$ cat config.mk
export PLATFORM = asap7
export DESIGN_NAME = addr_req_demux
export DESIGN_NICKNAME = d
export VERILOG_FILES = /design/src/rtl/addr_req_demux_pkg.sv /design/src/rtl/addr_decode.sv /design/src/rtl/addr_req_demux.sv
export SDC_FILE = /design/constraint.sdc
export NUM_CORES = 1
export LEC_CHECK = 0
export CAP_MARGIN = 5
export CORE_AREA = 1.2 1.2 10.7 10.9
export CORNER = BC
export DETAILED_ROUTE_END_ITERATION = 16
export DIE_AREA = 0 0 11.9 12.1
export DONT_BUFFER_PORTS = 1
export GPL_TIMING_DRIVEN = 0
export PLACE_DENSITY = 0.71
export SYNTH_ARGS = -nofsm -noshare
export SYNTH_HDL_FRONTEND = slang
export SYNTH_SLANG_ARGS = --single-unit
$ cat constraint.sdc
# times in ps, capacitances in fF
create_clock -name clk_i -period 590 [get_ports clk_i]
set_clock_uncertainty 15 [all_clocks]
set_input_delay 29.5 -clock clk_i [delete_from_list [all_inputs] [get_ports clk_i]]
set_output_delay 29.5 -clock clk_i [all_outputs]
set_load 1 [all_outputs]
$ cat src/rtl/addr_req_demux_pkg.sv
// Shared types for addr_req_demux: default rule layout, tracker state and error port placement.
package addr_req_demux_pkg;

  typedef struct packed {
    logic [31:0] idx;
    logic [31:0] start_addr;
    logic [31:0] end_addr;
  } rule_t;

  typedef enum logic [1:0] {IDLE, ACTIVE, FULL} state_e;

  // Error responder sits at pseudo-port NoPorts + ERR_PORT_OFFSET.
  localparam int unsigned ERR_PORT_OFFSET = 0;

  function automatic int unsigned idx_w(input int unsigned n);
    return (n > 1) ? $clog2(n) : 1;
  endfunction

endpackage

$ cat src/rtl/addr_decode.sv
// Address-map decoder: start inclusive, end exclusive (end 0 = top of space); the highest-numbered hit wins.
module addr_decode #(
  parameter int unsigned NoIndices = 2,
  parameter int unsigned NoRules   = 1,
  parameter int unsigned AddrWidth = 32,
  parameter type         rule_t    = addr_req_demux_pkg::rule_t,
  parameter bit          Napot     = 1'b0,
  parameter int unsigned IdxWidth  = addr_req_demux_pkg::idx_w(NoIndices)
) (
  input  logic [AddrWidth-1:0] addr_i,
  input  rule_t [NoRules-1:0]  addr_map_i,
  output logic [IdxWidth-1:0]  idx_o,
  output logic                 dec_valid_o,
  output logic                 dec_error_o,
  input  logic                 en_default_idx_i,
  input  logic [IdxWidth-1:0]  default_idx_i
);

  logic [NoRules-1:0] w_hit;
  logic               w_unused_map;

  for (genvar i = 0; i < NoRules; i++) begin : g_rule
    logic [AddrWidth-1:0] w_start, w_end;
    assign w_start  = AddrWidth'(addr_map_i[i].start_addr);
    assign w_end    = AddrWidth'(addr_map_i[i].end_addr);
    // In NAPOT mode end_addr carries the mask instead of a bound.
    assign w_hit[i] = Napot ? (((addr_i ^ w_start) & w_end) == '0)
                            : ((addr_i >= w_start) && ((addr_i < w_end) || (w_end == '0)));
  end

  always_comb begin
    idx_o       = en_default_idx_i ? default_idx_i : '0;
    dec_valid_o = 1'b0;
    for (int unsigned i = 0; i < NoRules; i++) begin
      if (w_hit[i]) begin
        dec_valid_o = 1'b1;
        idx_o       = IdxWidth'(addr_map_i[i].idx);
      end
    end
    dec_error_o = !(dec_valid_o || en_default_idx_i);
  end

  assign w_unused_map = ^addr_map_i;

endmodule

$ cat src/rtl/addr_req_demux.sv
// One-to-NoPorts request demux with in-order response return via a single-target outstanding tracker.
// Define ADDR_REQ_DEMUX_ERR_RESP_EN to route unmatched addresses to an internal error responder.
module addr_req_demux
  import addr_req_demux_pkg::*;
#(
  parameter int unsigned NoPorts   = 2,
  parameter int unsigned NoRules   = 1,
  parameter int unsigned MaxTrans  = 4,
  parameter int unsigned AddrWidth = 32,
  parameter int unsigned DataWidth = 32,
  parameter type         rule_t    = addr_req_demux_pkg::rule_t,
  localparam int unsigned IdxW     = idx_w(NoPorts),
  localparam int unsigned CntW     = $clog2(MaxTrans + 1)
) (
  input  logic                              clk_i,
  input  logic                              rst_ni,
  input  logic                              req_valid_i,
  output logic                              req_ready_o,
  input  logic [AddrWidth-1:0]              req_addr_i,
  input  logic                              req_we_i,
  input  logic [DataWidth-1:0]              req_wdata_i,
  input  rule_t [NoRules-1:0]               addr_map_i,
  input  logic [IdxW-1:0]                   default_idx_i,
  output logic [NoPorts-1:0]                mst_req_valid_o,
  input  logic [NoPorts-1:0]                mst_req_ready_i,
  output logic [AddrWidth-1:0]              mst_req_addr_o,
  output logic                              mst_req_we_o,
  output logic [DataWidth-1:0]              mst_req_wdata_o,
  input  logic [NoPorts-1:0]                mst_rsp_valid_i,
  output logic [NoPorts-1:0]                mst_rsp_ready_o,
  input  logic [NoPorts-1:0][DataWidth-1:0] mst_rsp_rdata_i,
  input  logic [NoPorts-1:0]                mst_rsp_err_i,
  output logic                              rsp_valid_o,
  input  logic                              rsp_ready_i,
  output logic [DataWidth-1:0]              rsp_rdata_o,
  output logic                              rsp_err_o,
  output logic                              busy_o
);

`ifdef ADDR_REQ_DEMUX_ERR_RESP_EN
  localparam int unsigned SelW = $clog2(NoPorts + ERR_PORT_OFFSET + 1);
  localparam logic [SelW-1:0] ErrPort = SelW'(NoPorts + ERR_PORT_OFFSET);
`else
  localparam int unsigned SelW = IdxW;
`endif

  logic [IdxW-1:0] w_dec_idx, w_def_idx;
  logic            w_dec_valid, w_dec_error, w_en_def, w_unused;
  logic [SelW-1:0] w_tgt;
  logic            w_allow, w_rsp_act, w_req_hs, w_rsp_hs;
  logic [CntW-1:0] w_cnt_nxt;

  logic [SelW-1:0] r_sel;
  logic [CntW-1:0] r_cnt;
  state_e          r_state;

  addr_decode #(
    .NoIndices (NoPorts),
    .NoRules   (NoRules),
    .AddrWidth (AddrWidth),
    .rule_t    (rule_t),
    .Napot     (1'b0),
    .IdxWidth  (IdxW)
  ) i_dec (
    .addr_i           (req_addr_i),
    .addr_map_i       (addr_map_i),
    .idx_o            (w_dec_idx),
    .dec_valid_o      (w_dec_valid),
    .dec_error_o      (w_dec_error),
    .en_default_idx_i (w_en_def),
    .default_idx_i    (w_def_idx)
  );

`ifdef ADDR_REQ_DEMUX_ERR_RESP_EN
  assign w_en_def  = 1'b0;
  assign w_def_idx = '0;
  assign w_tgt     = w_dec_error ? ErrPort : SelW'(w_dec_idx);
  assign w_unused  = w_dec_valid ^ (^default_idx_i);
`else
  assign w_en_def  = 1'b1;
  assign w_def_idx = default_idx_i;
  assign w_tgt     = w_dec_idx;
  assign w_unused  = w_dec_valid ^ w_dec_error;
`endif

  assign mst_req_addr_o  = req_addr_i;
  assign mst_req_we_o    = req_we_i;
  assign mst_req_wdata_o = req_wdata_i;

  // New requests may only join in-flight ones headed to the same port, which keeps responses ordered.
  assign w_allow = rst_ni && ((r_state == IDLE) || ((r_state == ACTIVE) && (w_tgt == r_sel)));

  always_comb begin
    mst_req_valid_o = '0;
    req_ready_o     = 1'b0;
    for (int unsigned p = 0; p < NoPorts; p++) begin
      if (w_tgt == SelW'(p)) begin
        mst_req_valid_o[p] = w_allow && req_valid_i;
        req_ready_o        = w_allow && mst_req_ready_i[p];
      end
    end
`ifdef ADDR_REQ_DEMUX_ERR_RESP_EN
    if (w_tgt == ErrPort) req_ready_o = w_allow;
`endif
  end

  assign w_rsp_act = rst_ni && (r_cnt != '0);

  always_comb begin
    rsp_valid_o     = 1'b0;
    rsp_rdata_o     = '0;
    rsp_err_o       = 1'b0;
    mst_rsp_ready_o = '0;
    for (int unsigned p = 0; p < NoPorts; p++) begin
      if (w_rsp_act && (r_sel == SelW'(p))) begin
        rsp_valid_o        = mst_rsp_valid_i[p];
        rsp_rdata_o        = mst_rsp_rdata_i[p];
        rsp_err_o          = mst_rsp_err_i[p];
        mst_rsp_ready_o[p] = rsp_ready_i;
      end
    end
`ifdef ADDR_REQ_DEMUX_ERR_RESP_EN
    if (w_rsp_act && (r_sel == ErrPort)) begin
      rsp_valid_o = 1'b1;
      rsp_err_o   = 1'b1;
    end
`endif
  end

  assign w_req_hs = req_valid_i && req_ready_o;
  assign w_rsp_hs = rsp_valid_o && rsp_ready_i;
  assign busy_o   = rst_ni && (r_cnt != '0);

  always_comb begin
    w_cnt_nxt = r_cnt;
    if (w_req_hs && !w_rsp_hs)      w_cnt_nxt = r_cnt + 1'b1;
    else if (!w_req_hs && w_rsp_hs) w_cnt_nxt = r_cnt - 1'b1;
  end

  always_ff @(posedge clk_i) begin
    if (!rst_ni) begin
      r_cnt   <= '0;
      r_sel   <= '0;
      r_state <= IDLE;
    end else begin
      if (w_req_hs) r_sel <= w_tgt;
      r_cnt <= w_cnt_nxt;
      if (w_cnt_nxt == '0)                  r_state <= IDLE;
      else if (w_cnt_nxt == CntW'(MaxTrans)) r_state <= FULL;
      else                                  r_state <= ACTIVE;
    end
  end

endmodule

=== Word-level counts from Yosys, hierarchy flattened ===
Index checks and enable logic that the tools add are counted.
Widths: inputs -> output; s select.

* Flip-flop bits (word level): 6
* Input port bits: 236
* Output and inout port bits: 105
* Logic and storage cells: 49

* Add/subtract/negate cells: 2
* Magnitude comparators: 2
* Equal/unequal tests: 3
* Multiplexer cells: 15
* Bitwise logic cells: 2
* Reduce and logical (&&, ||, !) cells: 22

{| class="wikitable"
|+ Operators by type and width
! kind !! number
|-
| $mux 32 || 2
|-
| $ge 32x32->1 || 1
|-
| $logic_not 32->1 || 1
|-
| $lt 32x32->1 || 1
|-
| $logic_and 1x1->1 || 13
|-
| $mux 1 || 10
|-
| $mux 3 || 2
|-
| $add 3x1->3 const B || 1
|-
| $eq 3x3->1 const B || 1
|-
| $logic_not 3->1 || 1
|-
| $reduce_bool 3->1 || 1
|-
| $sub 3x1->3 const B || 1
|-
| $eq 2x1->1 const B || 1
|-
| $logic_not 1->1 || 2
|-
| $logic_not 2->1 || 1
|-
| $logic_or 1x1->1 || 2
|-
| $mux 2 || 1
|-
| $not 1->1 || 2
|-
| $reduce_or 2->1 || 1
|-
| $eq 1x1->1 || 1
|}

=== Logic depth before layout (Yosys ltp) ===
Gate-level depths: netlist of the first run.

* Depth after elaboration: 17
* Gate-level depth with buffers: 13
* Gate-level depth less buffers: 12

=== Hierarchy ===
From an unflattened synthesis of the first run, not the netlist that was laid out.

* Cell total of the unflattened synthesis: 469
* Area, all modules: 47.020 µm²

{| class="wikitable"
|+ By module, submodules not included
! module !! instances !! cells an instance !! area each (µm²) !! seq. area each (µm²)
|-
| addr_decode || 1 || 236 || 25.850 || 0.000
|-
| addr_req_demux || 1 || 233 || 21.170 || 1.750
|}

=== Least setup slack after synthesis of the first run ===
OpenSTA, ideal clock, no wires.

* Path kind: in2reg
* Start: input port req_addr_i[26]
* End: register r_cnt[2]
* Setup time: 15.2 ps
* Arrival: 303.7 ps
* Setup slack: 256.1 ps
* Cell stages on the path: 13
* Path buffers: 1
* Cell sequence: BUFx6f XNOR2x1 OA211x2 AO222x2 AND3x1 AO221x1 OA21x2 OR4x2 NAND2x2 AO21x2 AND3x1 AND4x1 AO31x2

* Longest elaborated chain between the ends: 15
* Elaborated cells between the ends (all ways): 18

{| class="wikitable"
|+ Ends and longest elaborated chain
! what !! RTL line !! source
|-
| start: declaration || addr_req_demux.sv:19 || <nowiki>input logic [AddrWidth-1:0] req_addr_i,</nowiki>
|-
| $lt 32x32->1 || addr_decode.sv:28 || <nowiki>: ((addr_i >= w_start) && ((addr_i < w_end) || (w_end == '0)));</nowiki>
|-
| $logic_or 1x1->1 || addr_decode.sv:28 ||
|-
| $logic_and 1x1->1 (*) || addr_decode.sv:28 ||
|-
| $mux 1 (*) || addr_decode.sv:35 || <nowiki>if (w_hit[i]) begin</nowiki>
|-
| $eq 1x1->1 || addr_req_demux.sv:91 || <nowiki>assign w_allow = rst_ni && ((r_state == IDLE) || ((r_state == ACTIVE) && (w_tgt == r_sel)));</nowiki>
|-
| $logic_and 1x1->1 || addr_req_demux.sv:91 ||
|-
| $logic_or 1x1->1 || addr_req_demux.sv:91 ||
|-
| $logic_and 1x1->1 || addr_req_demux.sv:91 ||
|-
| $logic_and 1x1->1 || addr_req_demux.sv:99 || <nowiki>req_ready_o = w_allow && mst_req_ready_i[p];</nowiki>
|-
| $mux 1 (*) || addr_req_demux.sv:97 || <nowiki>if (w_tgt == SelW'(p)) begin</nowiki>
|-
| $logic_and 1x1->1 (*) || addr_req_demux.sv:130 || <nowiki>assign w_req_hs = req_valid_i && req_ready_o;</nowiki>
|-
| $logic_not 1->1 || addr_req_demux.sv:137 || <nowiki>else if (!w_req_hs && w_rsp_hs) w_cnt_nxt = r_cnt - 1'b1;</nowiki>
|-
| $logic_and 1x1->1 || addr_req_demux.sv:137 ||
|-
| $mux 3 || addr_req_demux.sv:137 ||
|-
| $mux 3 (*) || addr_req_demux.sv:136 || <nowiki>if (w_req_hs && !w_rsp_hs) w_cnt_nxt = r_cnt + 1'b1;</nowiki>
|-
| end signal: assignment || addr_req_demux.sv:147 || <nowiki>r_cnt <= w_cnt_nxt;</nowiki>
|-
| end: declaration || addr_req_demux.sv:54 || <nowiki>logic [CntW-1:0] r_cnt;</nowiki>
|}

Every way passes the cells marked *; elsewhere a longest branch is shown, timed or not.
A chain may end at the register's enable or synchronous reset.

=== Worst setup path in the final report of the first run ===
* Start: input port req_addr_i[18]
* End: output port req_ready_o

* Longest elaborated chain between the ends: 10
* Elaborated cells between the ends (all ways): 12

{| class="wikitable"
|+ Ends and longest elaborated chain
! what !! RTL line !! source
|-
| $lt 32x32->1 || addr_decode.sv:28 ||
|-
| $logic_or 1x1->1 || addr_decode.sv:28 ||
|-
| $logic_and 1x1->1 (*) || addr_decode.sv:28 ||
|-
| $mux 1 (*) || addr_decode.sv:35 ||
|-
| $eq 1x1->1 || addr_req_demux.sv:91 ||
|-
| $logic_and 1x1->1 || addr_req_demux.sv:91 ||
|-
| $logic_or 1x1->1 || addr_req_demux.sv:91 ||
|-
| $logic_and 1x1->1 || addr_req_demux.sv:91 ||
|-
| $logic_and 1x1->1 || addr_req_demux.sv:99 ||
|-
| $mux 1 (*) || addr_req_demux.sv:97 ||
|-
| end: declaration || addr_req_demux.sv:18 || <nowiki>output logic req_ready_o,</nowiki>
|}

Marks and branches as above.

==> results_dict.tcl, run 1 <==
set metrics [dict create \
    outcome "complete, no violations" \
    synth_top_cell_area_share_pct 14.0 \
    initial_core_util_pct 53.0 \
    clk_latency_ps 27 \
    critPathMaxFanout 6 \
    period_share_pct 57.3 \
    ys_warn_count 1 \
    num_vias 4137 \
    hp-class "in -> reg" \
    drv_cap 0 \
    dieArea_um2 144 \
    cts_resized 0 \
    place_ws_ps 238 \
    cts_buffers 3 \
    synthCells 479 \
    hold_viol 0 \
    drc 0 \
    die_w_um 11.9 \
    max_freq_ghz 2.96 \
    whs_ps 3.02 \
    period_needed_ps 338 \
    dpl.hpwl_mm 1.24 \
    setup_violations 0 \
    gp_congestion 0.549 \
    final_util_pct 55.5 \
    drive_gt1_share_pct 52.9 \
    ys_seq_area_share_pct 3.70 \
    route.m3.wl_um 551 \
    worstRegToRegCells 9 \
    track_usage_pct 10.5 \
    dieHeight_um 12.1 \
    grt_pass1_wl_mm 2.00 \
    cts_tree "built" \
    synth-seq-cells 6 \
    wl_mm 1.34 \
    clk_path_buf_depth 2 \
    finalSetupTns_ps 0 \
    max_slew_margin_pct 79.7 \
    grt_overflow 0 \
    cts_hold_buf 0 \
    drt_iter0_drc 63 \
    nets 720 \
    portBuffers 0 \
    async_flop_share_pct 0 \
    routedWlPerCell_um 2.42 \
    root_buffer "BUFx2" \
    fin_ws_ps 252 \
    syn-cell-area_um2 47.3 \
    htreeDepth 1 \
    drv_slew 0 \
    grt_pass1_vias 4201 \
    rsz0062_at_grt "false" \
    row_count 35 \
    cts_setup_buffers 0 \
    rrSetupSlack_ps 350 \
    grt_max_degree 11 \
    final_common_cell "BUFx2" \
    total_power_mw 0.138 \
    routedLengthm2_um 345 \
    fin_cells 552 \
    mostFrequentLayoutCells "80 x BUFx2, 76 x AND2x2, 62 x INVx1" \
    final_cell_area_um2 49.6 \
    synthFlopType "DFFHQNx1" \
    cp-end-kind "output pin" \
    crit_type "in -> out" \
    n_fill_cell 503 \
    synthTopCellsByArea "AND2x2 14%, BUFx2 12%, XNOR2x2 11%" \
    max-vdd-ir-drop_uv 863 \
    avgSynthCellArea_um2 0.0988 \
    dr.pass1.iters 4 \
    synthToLayoutAreaGrowth_pct 4.77 \
    placed_cell_area_um2 49.4 \
    post-place-cells 549 \
    core_area_um2 89.3 \
    clk_pin_slew_worst_paths_ps 10 \
    leakagePower_nw 32.7 \
    cp-start-kind "input pin" \
    clock_sinks 6 \
    antenna_left 0 \
    antenna_cells 0 \
    synth_fp_nets 715 \
    p_per_area_mw_per_mm2 2780 \
    worst_slew_pin_slew_ps 64.8 \
    viasPerCell 7.49 \
    min_path_cells 2 \
    cp.required_ps 546 \
    yosysTopAreaCell "AND2x2" \
    synth_cell_types 45 \
    cp.arrival_ps 293 \
    m4_length_um 286 \
    num_io_pins 341 \
]
where the power goes:
group | leakage (nW) | internal (mW) | switching, mW | total (mW)
Combinational | 31.5 | 0.0650 | 0.0419 | 0.107
Clock | 0.130 | 0.00677 | 0.00590 | 0.0127
Sequential | 0.985 | 0.0171 | 0.00117 | 0.0183
synth_stat cells, types with 2 or more instances:
cell,instances
AND2x2,76
AND3x1,14
AND4x1,6
AND4x2,2
AO21x1,53
AO221x1,5
AO222x2,2
AO22x1,11
AO31x2,3
AO32x1,2
AOI211x1,2
AOI21x1,8
AOI22x1,2
BUFx2,77
DFFHQNx1,6
INVx1,62
MAJx2,5
NAND2x1,14
NAND2x2,2
NOR2x1,9
OA211x2,20
OA21x2,10
OA22x2,4
OAI21x1,7
OAI22x1,7
OR2x2,4
OR3x1,5
OR4x1,8
XNOR2x1,2
XNOR2x2,31
XOR2x2,6
critical path, cell delays in order:
cell and delay [ps]:
BUFx3 15, XNOR2x2 26, OA211x2 27, AO22x1 19
AO221x1 23, AOI211x1 12, OA21x2 19, AOI211x1 34
NAND2x2 26, AO21x2 28, AND5x1 33
registers in the layout, summed over array words and instances (netlist names):
name	flops
r_state	2
r_cnt	3
r_sel	1
cell families after synthesis:
| logic type | count (synthesis) | synth area share [%] |
|---|---|---|
| compound gates | 141 | 34.7 |
| buf+inv | 141 | 18.1 |
| xor+xnor | 39 | 13.3 |
| flops | 6 | 3.70 |
| fa+ha+maj | 5 | 1.39 |
| simple gates | 147 | 28.9 |
cell type report:
| type | count | area (um2) | share of cell area (%) |
|---|---|---|---|
| flip-flops and latches | 6 | 1.75 | 3.53 |
| well taps | 70 | 2.04 | 4.12 |
| multi-input cells | 332 | 37.0 | 74.7 |
| plain buffers | 79 | 5.85 | 11.8 |
| clock buffers | 3 | 0.219 | 0.441 |
| inverters | 62 | 2.71 | 5.47 |
path summary, 6_finish.rpt:
check | startpoint | to
max | req_addr_i[18] | req_ready_o
min | mst_req_ready_i[1] | r_sel$_SDFFE_PN0P_
max reg2reg | r_sel$_SDFFE_PN0P_ | r_state[1]$_SDFF_PP0_
min reg2reg | r_cnt[2]$_SDFF_PN0_ | r_state[1]$_SDFF_PP0_
routing by layer:
layer,vias up,global-route usage (%),share of wire (%)
M7,-,0,0
M5,0,5.75,11
M2,1956,17.7,26
M4,161,8.36,21
M1,1581,-,-
M3,439,20.2,41
M6,0,0,0
(Power assumes the default switching activity.)
==> run 2, diff against run 1 <==
--- a/config.mk
+++ b/config.mk
@@ -6,13 +6,13 @@
 export NUM_CORES = 1
 export LEC_CHECK = 0
 export CAP_MARGIN = 5
-export CORE_AREA = 1.2 1.2 10.7 10.9
+export CORE_AREA = 1.2 1.2 7.7 14.2
 export CORNER = BC
 export DETAILED_ROUTE_END_ITERATION = 16
-export DIE_AREA = 0 0 11.9 12.1
+export DIE_AREA = 0 0 8.9 15.4
 export DONT_BUFFER_PORTS = 1
 export GPL_TIMING_DRIVEN = 0
-export PLACE_DENSITY = 0.71
+export PLACE_DENSITY = 0.78
 export SYNTH_ARGS = -nofsm -noshare
 export SYNTH_HDL_FRONTEND = slang
 export SYNTH_SLANG_ARGS = --single-unit
==> constraint.sdc (replaced) <==
# times in ps, capacitances in fF
create_clock -name clk_i -period 300 [get_ports clk_i]
set_clock_uncertainty 15 [all_clocks]
set_input_delay 15 -clock clk_i [delete_from_list [all_inputs] [get_ports clk_i]]
set_output_delay 15 -clock clk_i [all_outputs]
set_load 1 [all_outputs]
==> run 2 against run 1 <==
Compared with the run above:
- utilization up 7.7 points
- final cell count up 6.2%
- via count up 3.1%
- hold slack better by 0.53 ps
- cell area up 3.9%
- combinational power up 110%
- wire length up 11%
- critical path depth up 3
- total power up 110%
- non-clock buffer count up 10
- critical path type is now in -> reg
- clock power rose to 2.7 times the previous value
- global-route usage up 1.8 points
==> results_dict.tcl, run 2 (same netlist as run 1, synthesis figures left out) <==
set metrics [dict create \
    outcome "complete, no violations" \
    drv_cap 0 \
    max_slew_margin_pct 84.4 \
    dpl.hpwl_mm 1.38 \
    routedLengthm2_um 350 \
    antenna_cells 0 \
    drv_slew 0 \
    synthToLayoutAreaGrowth_pct 8.90 \
    largest_register_ffs 3 \
    clk_pin_slew_worst_paths_ps 9 \
    row_count 47 \
    clk_latency_ps 34 \
    m4_length_um 291 \
    clk_path_buf_depth 2 \
    period_share_pct 98.3 \
    endpoint "r_state[0]$_SDFF_PP0_" \
    core_area_um2 81.5 \
    cp.arrival_ps 305 \
    period_needed_ps 295 \
    grt_overflow 0 \
    clock_sinks 6 \
    crit_start "req_addr_i[26]" \
    top_regs "r_cnt: 3 flops, r_state: 2 flops, r_sel: 1 flops" \
    num_vias 4267 \
    grt_pass1_vias 4247 \
    htreeDepth 1 \
    grt_pass1_wl_mm 2.18 \
    critPathMostFrequentCell "OA211x2" \
    rsz0062_at_grt "true" \
    mostFrequentLayoutCells "82 x BUFx2, 76 x AND2x2, 62 x INVx1" \
    fin_ws_ps 5.01 \
    num_io_pins 341 \
    p_per_area_mw_per_mm2 5650 \
    min-delay-start "rst_ni" \
    dr.pass1.iters 3 \
    drc 0 \
    crit_type "in -> reg" \
    critPathMaxFanout 6 \
    cp_slowest_cell "OR4x2" \
    worstRegToRegCells 9 \
    hp-class "in -> reg" \
    grt_max_degree 11 \
    setup_violations 0 \
    cpPeakStageDelay_ps 36 \
    final_util_pct 63.2 \
    dieHeight_um 15.4 \
    leakagePower_nw 33.7 \
    die_w_um 8.90 \
    max_flop_register "r_cnt" \
    total_power_mw 0.291 \
    finalSetupTns_ps 0 \
    antenna_left 0 \
    cp-end-kind "flip-flop" \
    wl_mm 1.49 \
    portBuffers 0 \
    route.m3.wl_um 698 \
    cpLargestDelayFamily "compound AO/OA/AOI/OAI gates" \
    cp_cell_sequence "BUFx12f -> XNOR2x1 -> OA211x2 -> AO222x2 -> AND3x1 -> AO221x1 -> OA21x2 -> OR4x2 -> BUFx3 -> AOI21x1 -> NOR3x2 -> NAND2x2 -> OA211x2 -> AND3x2" \
    track_usage_pct 12.3 \
    max_freq_ghz 3.39 \
    critPathBufInv 2 \
    root_buffer "BUFx4" \
    initial_core_util_pct 58.1 \
    crit_cells 14 \
    cp-start-kind "input pin" \
    timing.rr.end "r_state[1]$_SDFF_PP0_" \
    cp.required_ps 310 \
    max-vdd-ir-drop_uv 1140 \
    routedWlPerCell_um 2.54 \
    reg2reg_from "r_sel$_SDFFE_PN0P_" \
    gp_congestion 0.633 \
    cts_tree "built" \
    nets 730 \
    cts_buffers 3 \
    rrSetupSlack_ps 59 \
    drt_iter0_drc 36 \
    drive_gt1_share_pct 54.3 \
    place_ws_ps -30.6 \
    worst_slew_pin_slew_ps 49.9 \
    final_common_cell "BUFx2" \
    dieArea_um2 137 \
    hold_viol 0 \
    viasPerCell 7.28 \
]
## run 2: changes by cell type in the layout (fill, tap and decap cells not counted)
cell	before	now
AND5x1	1	0
AND5x2	0	1
BUFx12f	0	1
BUFx2	80	82
BUFx3	1	5
BUFx4	0	3
OR3x1	5	4
OR3x2	0	1
## run 2: layout make-up
type                    instances  area [um2]
multi-input cells             332        37.2
flip-flops and latches          6        1.75
fillers                       478        30.0
plain buffers                  79        6.02
inverters                      62        2.71
well taps                      94        2.74
repair buffers                 10       0.802
clock buffers                   3       0.306
## run 2: worst min-delay path by stage
stage,endpoint,slack [ps],depth (start not counted)
2_1_floorplan,r_cnt[2]$_SDFF_PN0_,17,3
5_1_grt,r_cnt[0]$_SDFF_PN0_,3,3
3_5_place_dp,r_cnt[2]$_SDFF_PN0_,18,3
6_report,r_cnt[0]$_SDFF_PN0_,4,3
4_1_cts,r_cnt[0]$_SDFF_PN0_,2,3
3_3_place_gp,r_sel$_SDFFE_PN0P_,18,2
## run 2: worst register-to-register path: stages (launching register included)
cell      delay [ps]
DFFHQNx1          36
BUFx2             25
INVx1             29
AO21x1            20
AND2x2            18
NAND2x1            8
OR3x1             23
AO21x1            15
OA211x2           29
OAI22x1           11
## run 2: report_power, final
group	total, mW	switching, mW	internal, mW
logic	0.220	0.0865	0.134
clock network	0.0347	0.0110	0.0237
registers	0.0361	0.00229	0.0338
## run 2: per-stage QoR
step | cells | instance area, um2 | hold WS (ps)
after floorplan | 479 | 47.5 | 16.8
after global placement | 573 | 50.3 | 18.2
after detailed placement | 573 | 50.3 | 18.1
after CTS | 584 | 51.2 | 1.70
after global routing | 586 | 51.6 | 2.86
final | 586 | 51.6 | 3.55
## run 2: timing repair
item	4_1_cts	5_1_grt
endpoints found under the setup margin	1	1
resized for setup	0	3
hold endpoints to repair	6	0
hold buffers	6	0
pin swaps	2	5
setup buffers	2	2
## run 2: routing by layer
metal,GRT usage (%),vias up
M4,8.77,122
M5,6.89,2
M6,0,2
M2,17.9,2057
M3,26.5,483
M7,0,-
M1,-,1601
==> run 3, diff against run 2 <==
--- a/config.mk
+++ b/config.mk
@@ -5,14 +5,15 @@
 export SDC_FILE = /design/constraint.sdc
 export NUM_CORES = 1
 export LEC_CHECK = 0
+export ABC_AREA = 1
 export CAP_MARGIN = 5
-export CORE_AREA = 1.2 1.2 7.7 14.2
+export CORE_AREA = 1.2 1.2 8.2 15.3
 export CORNER = BC
 export DETAILED_ROUTE_END_ITERATION = 16
-export DIE_AREA = 0 0 8.9 15.4
+export DIE_AREA = 0 0 9.4 16.5
 export DONT_BUFFER_PORTS = 1
 export GPL_TIMING_DRIVEN = 0
-export PLACE_DENSITY = 0.78
+export PLACE_DENSITY = 0.79
 export SYNTH_ARGS = -nofsm -noshare
 export SYNTH_HDL_FRONTEND = slang
 export SYNTH_SLANG_ARGS = --single-unit
==> run 3 against run 2 <==
Compared with the run above:
- total power up 18%
- synthesized area rose by 18%
- die area increased by 13%
- critical endpoint unchanged
==> results_dict.tcl, run 3 <==
set metrics [dict create \
    outcome "complete, no violations" \
    max_freq_ghz 3.53 \
    drt_iter0_drc 16 \
    track_usage_pct 10.7 \
    hold_viol 0 \
    gp_congestion 0.597 \
    hp-class "in -> reg" \
    critPathMaxFanout 6 \
    crit_type "in -> reg" \
    num_vias 4179 \
    dr.pass1.iters 3 \
    worst_slew_pin_slew_ps 41.9 \
    drv_cap 0 \
    ys_seq_area_share_pct 3.14 \
    portBuffers 0 \
    max-vdd-ir-drop_uv 1370 \
    async_flop_share_pct 0 \
    top_usage_layer "M3" \
    drc 0 \
    synthToLayoutAreaGrowth_pct 6.91 \
    max_slew_margin_pct 86.9 \
    nets 804 \
    dpl.hpwl_mm 1.41 \
    root_buffer "BUFx4" \
    dieArea_um2 155 \
    grt_pass1_wl_mm 2.10 \
    synth_cell_types 30 \
    rsz0062_at_grt "false" \
    antenna_left 0 \
    clock_sinks 6 \
    cp-start-kind "input pin" \
    drive_gt1_share_pct 31.3 \
    synthTopCellsByCount "90 x INVx1, 72 x BUFx2, 72 x NOR2x1, 65 x NAND2x1, 38 x OAI21x1" \
    num_io_pins 341 \
    syn-cell-area_um2 55.7 \
    synth_top_cell_area_share_pct 11.3 \
    cp-end-kind "flip-flop" \
    crit_start "addr_map_i[3]" \
    p_per_area_mw_per_mm2 5760 \
    antenna_cells 0 \
    cp.required_ps 310 \
    setup_violations 0 \
    finalSetupTns_ps 0 \
    period_needed_ps 284 \
    grtUsagem2_pct 13.5 \
    gr-usage-m4_pct 6.87 \
    drv_slew 0 \
    top_regs "r_cnt: 3 flops, r_state: 2 flops, r_sel: 1 flops" \
    largest_register_ffs 3 \
    final_common_cell "INVx1" \
    synth-seq-cells 6 \
    min-delay-start "rst_ni" \
    clk_path_buf_depth 2 \
    m3_usage_pct 25.8 \
    synth_fp_nets 792 \
    final_util_pct 62.6 \
    dieHeight_um 16.5 \
    reg2reg_from "r_cnt[1]$_SDFF_PN0_" \
    avgSynthCellArea_um2 0.100 \
    clk_pin_slew_worst_paths_ps 8 \
    yosysTopAreaCell "NOR2x1" \
    yosysMostFrequentCell "INVx1" \
    period_share_pct 94.6 \
    core_area_um2 95.2 \
    cts_buffers 3 \
    initial_core_util_pct 58.5 \
    synthCells 556 \
    mostFrequentLayoutCells "90 x INVx1, 77 x BUFx2, 72 x NOR2x1" \
    ys_warn_count 1 \
    fin_ws_ps 16.3 \
    viasPerCell 6.26 \
    htreeDepth 1 \
    die_w_um 9.40 \
    synthTopCellsByArea "NOR2x1 11%, NAND2x1 10%, BUFx2 9.4%" \
    clk_latency_ps 34 \
    row_count 51 \
    grt_pass1_vias 4581 \
    synthFlopType "DFFHQNx1" \
    leakagePower_nw 36.5 \
    cts_tree "built" \
    max_flop_register "r_cnt" \
    grt_max_degree 11 \
    routedWlPerCell_um 2.17 \
    grt_overflow 0 \
    wl_mm 1.45 \
    cp.arrival_ps 294 \
    place_ws_ps -11.3 \
]
==> run 3: cell count changes after synthesis, sizes merged, moves of 12 or more <==
cell	change
XNOR2	-15
AND3	-12
AND2	-68
OA211	-20
AO22	+23
XOR2	+31
AOI21	+29
AO21	-51
NAND2	+58
INV	+34
OAI21	+31
NOR2	+73
==> run 3: per-stage QoR <==
stage | power [mW] | area, um2 | cells | hold WS (ps)
2_1_floorplan | 0.288 | 55.7 | 556 | 2.15
5_1_grt | 0.358 | 59.6 | 668 | 4.44
3_5_place_dp | 0.308 | 58.7 | 658 | 2.59
4_1_cts | 0.345 | 59.4 | 666 | 3.41
3_3_place_gp | 0.304 | 58.7 | 658 | 2.59
6_report | 0.343 | 59.6 | 668 | 4.58
==> run 3: worst paths after layout <==
path,to,slack (ps),cells past startpoint
worst max-delay path,r_state[0]$_SDFF_PP0_,16,20
worst min-delay path,r_sel$_SDFFE_PN0P_,5,4
worst max register to register,r_state[0]$_SDFF_PP0_,17,11
worst min register to register,r_cnt[2]$_SDFF_PN0_,41,3
==> run 3: routing by layer <==
metal | part of all wire (%) | routed length (um) | vias to the layer above
M1 | - | - | 1684
M2 | 23 | 328 | 2003
M3 | 50 | 725 | 376
M4 | 17 | 242 | 114
M5 | 11 | 155 | 2
M6 | 0 | 0 | 0
M7 | 0 | 0 | -
==> run 3: kinds of logic after synthesis <==
| kind of cell | synth area share (%) |
|---|---|
| flip-flops | 3.14 |
| AO/OA/AOI/OAI | 26.0 |
| adder cells (fa/ha/maj) | 0.471 |
| buffers and inverters | 18.1 |
| XOR/XNOR | 16.3 |
| AND/OR/NAND/NOR | 36.0 |
==> run 3: worst max-delay path: stages <==
cell and delay (ps):
BUFx2 18, INVx1 14, NOR2x1 10, OAI21x1 11, AOI21x1 10, OAI21x1 11
NAND2x1 8, AOI21x1 10, OAI21x1 13, NAND3x1 16, NAND2x2 16, NAND2x2 12
INVx1 9, OAI21x1 15, NOR3x1 20, AOI21x1 20, NOR2x2 13, XOR2x1 22
AOI21x1 11, BUFx2 15
==> run 3: timing repair <==
action / 4_1_cts / 5_1_grt
hold buffers: 5 / 0
setup buffers: 0 / 2
setup endpoints to repair: 0 / 1
endpoints found under the hold margin: 6 / 0
resized for setup: 0 / 2
==> run 3: cell type report <==
class	instances	area (um2)
plain buffers	77	5.74
clock buffers	3	0.306
fillers	554	35.6
inverters	96	4.32
multi-input cells	377	43.9
flip-flops and latches	6	1.78
well taps	102	2.97
repair buffers	7	0.539
==> run 3: power by group <==
part           switching [mW]  internal (mW)
clock                  0.0105         0.0237
sequential            0.00441         0.0366
combinational           0.144          0.124
total                   0.159          0.184
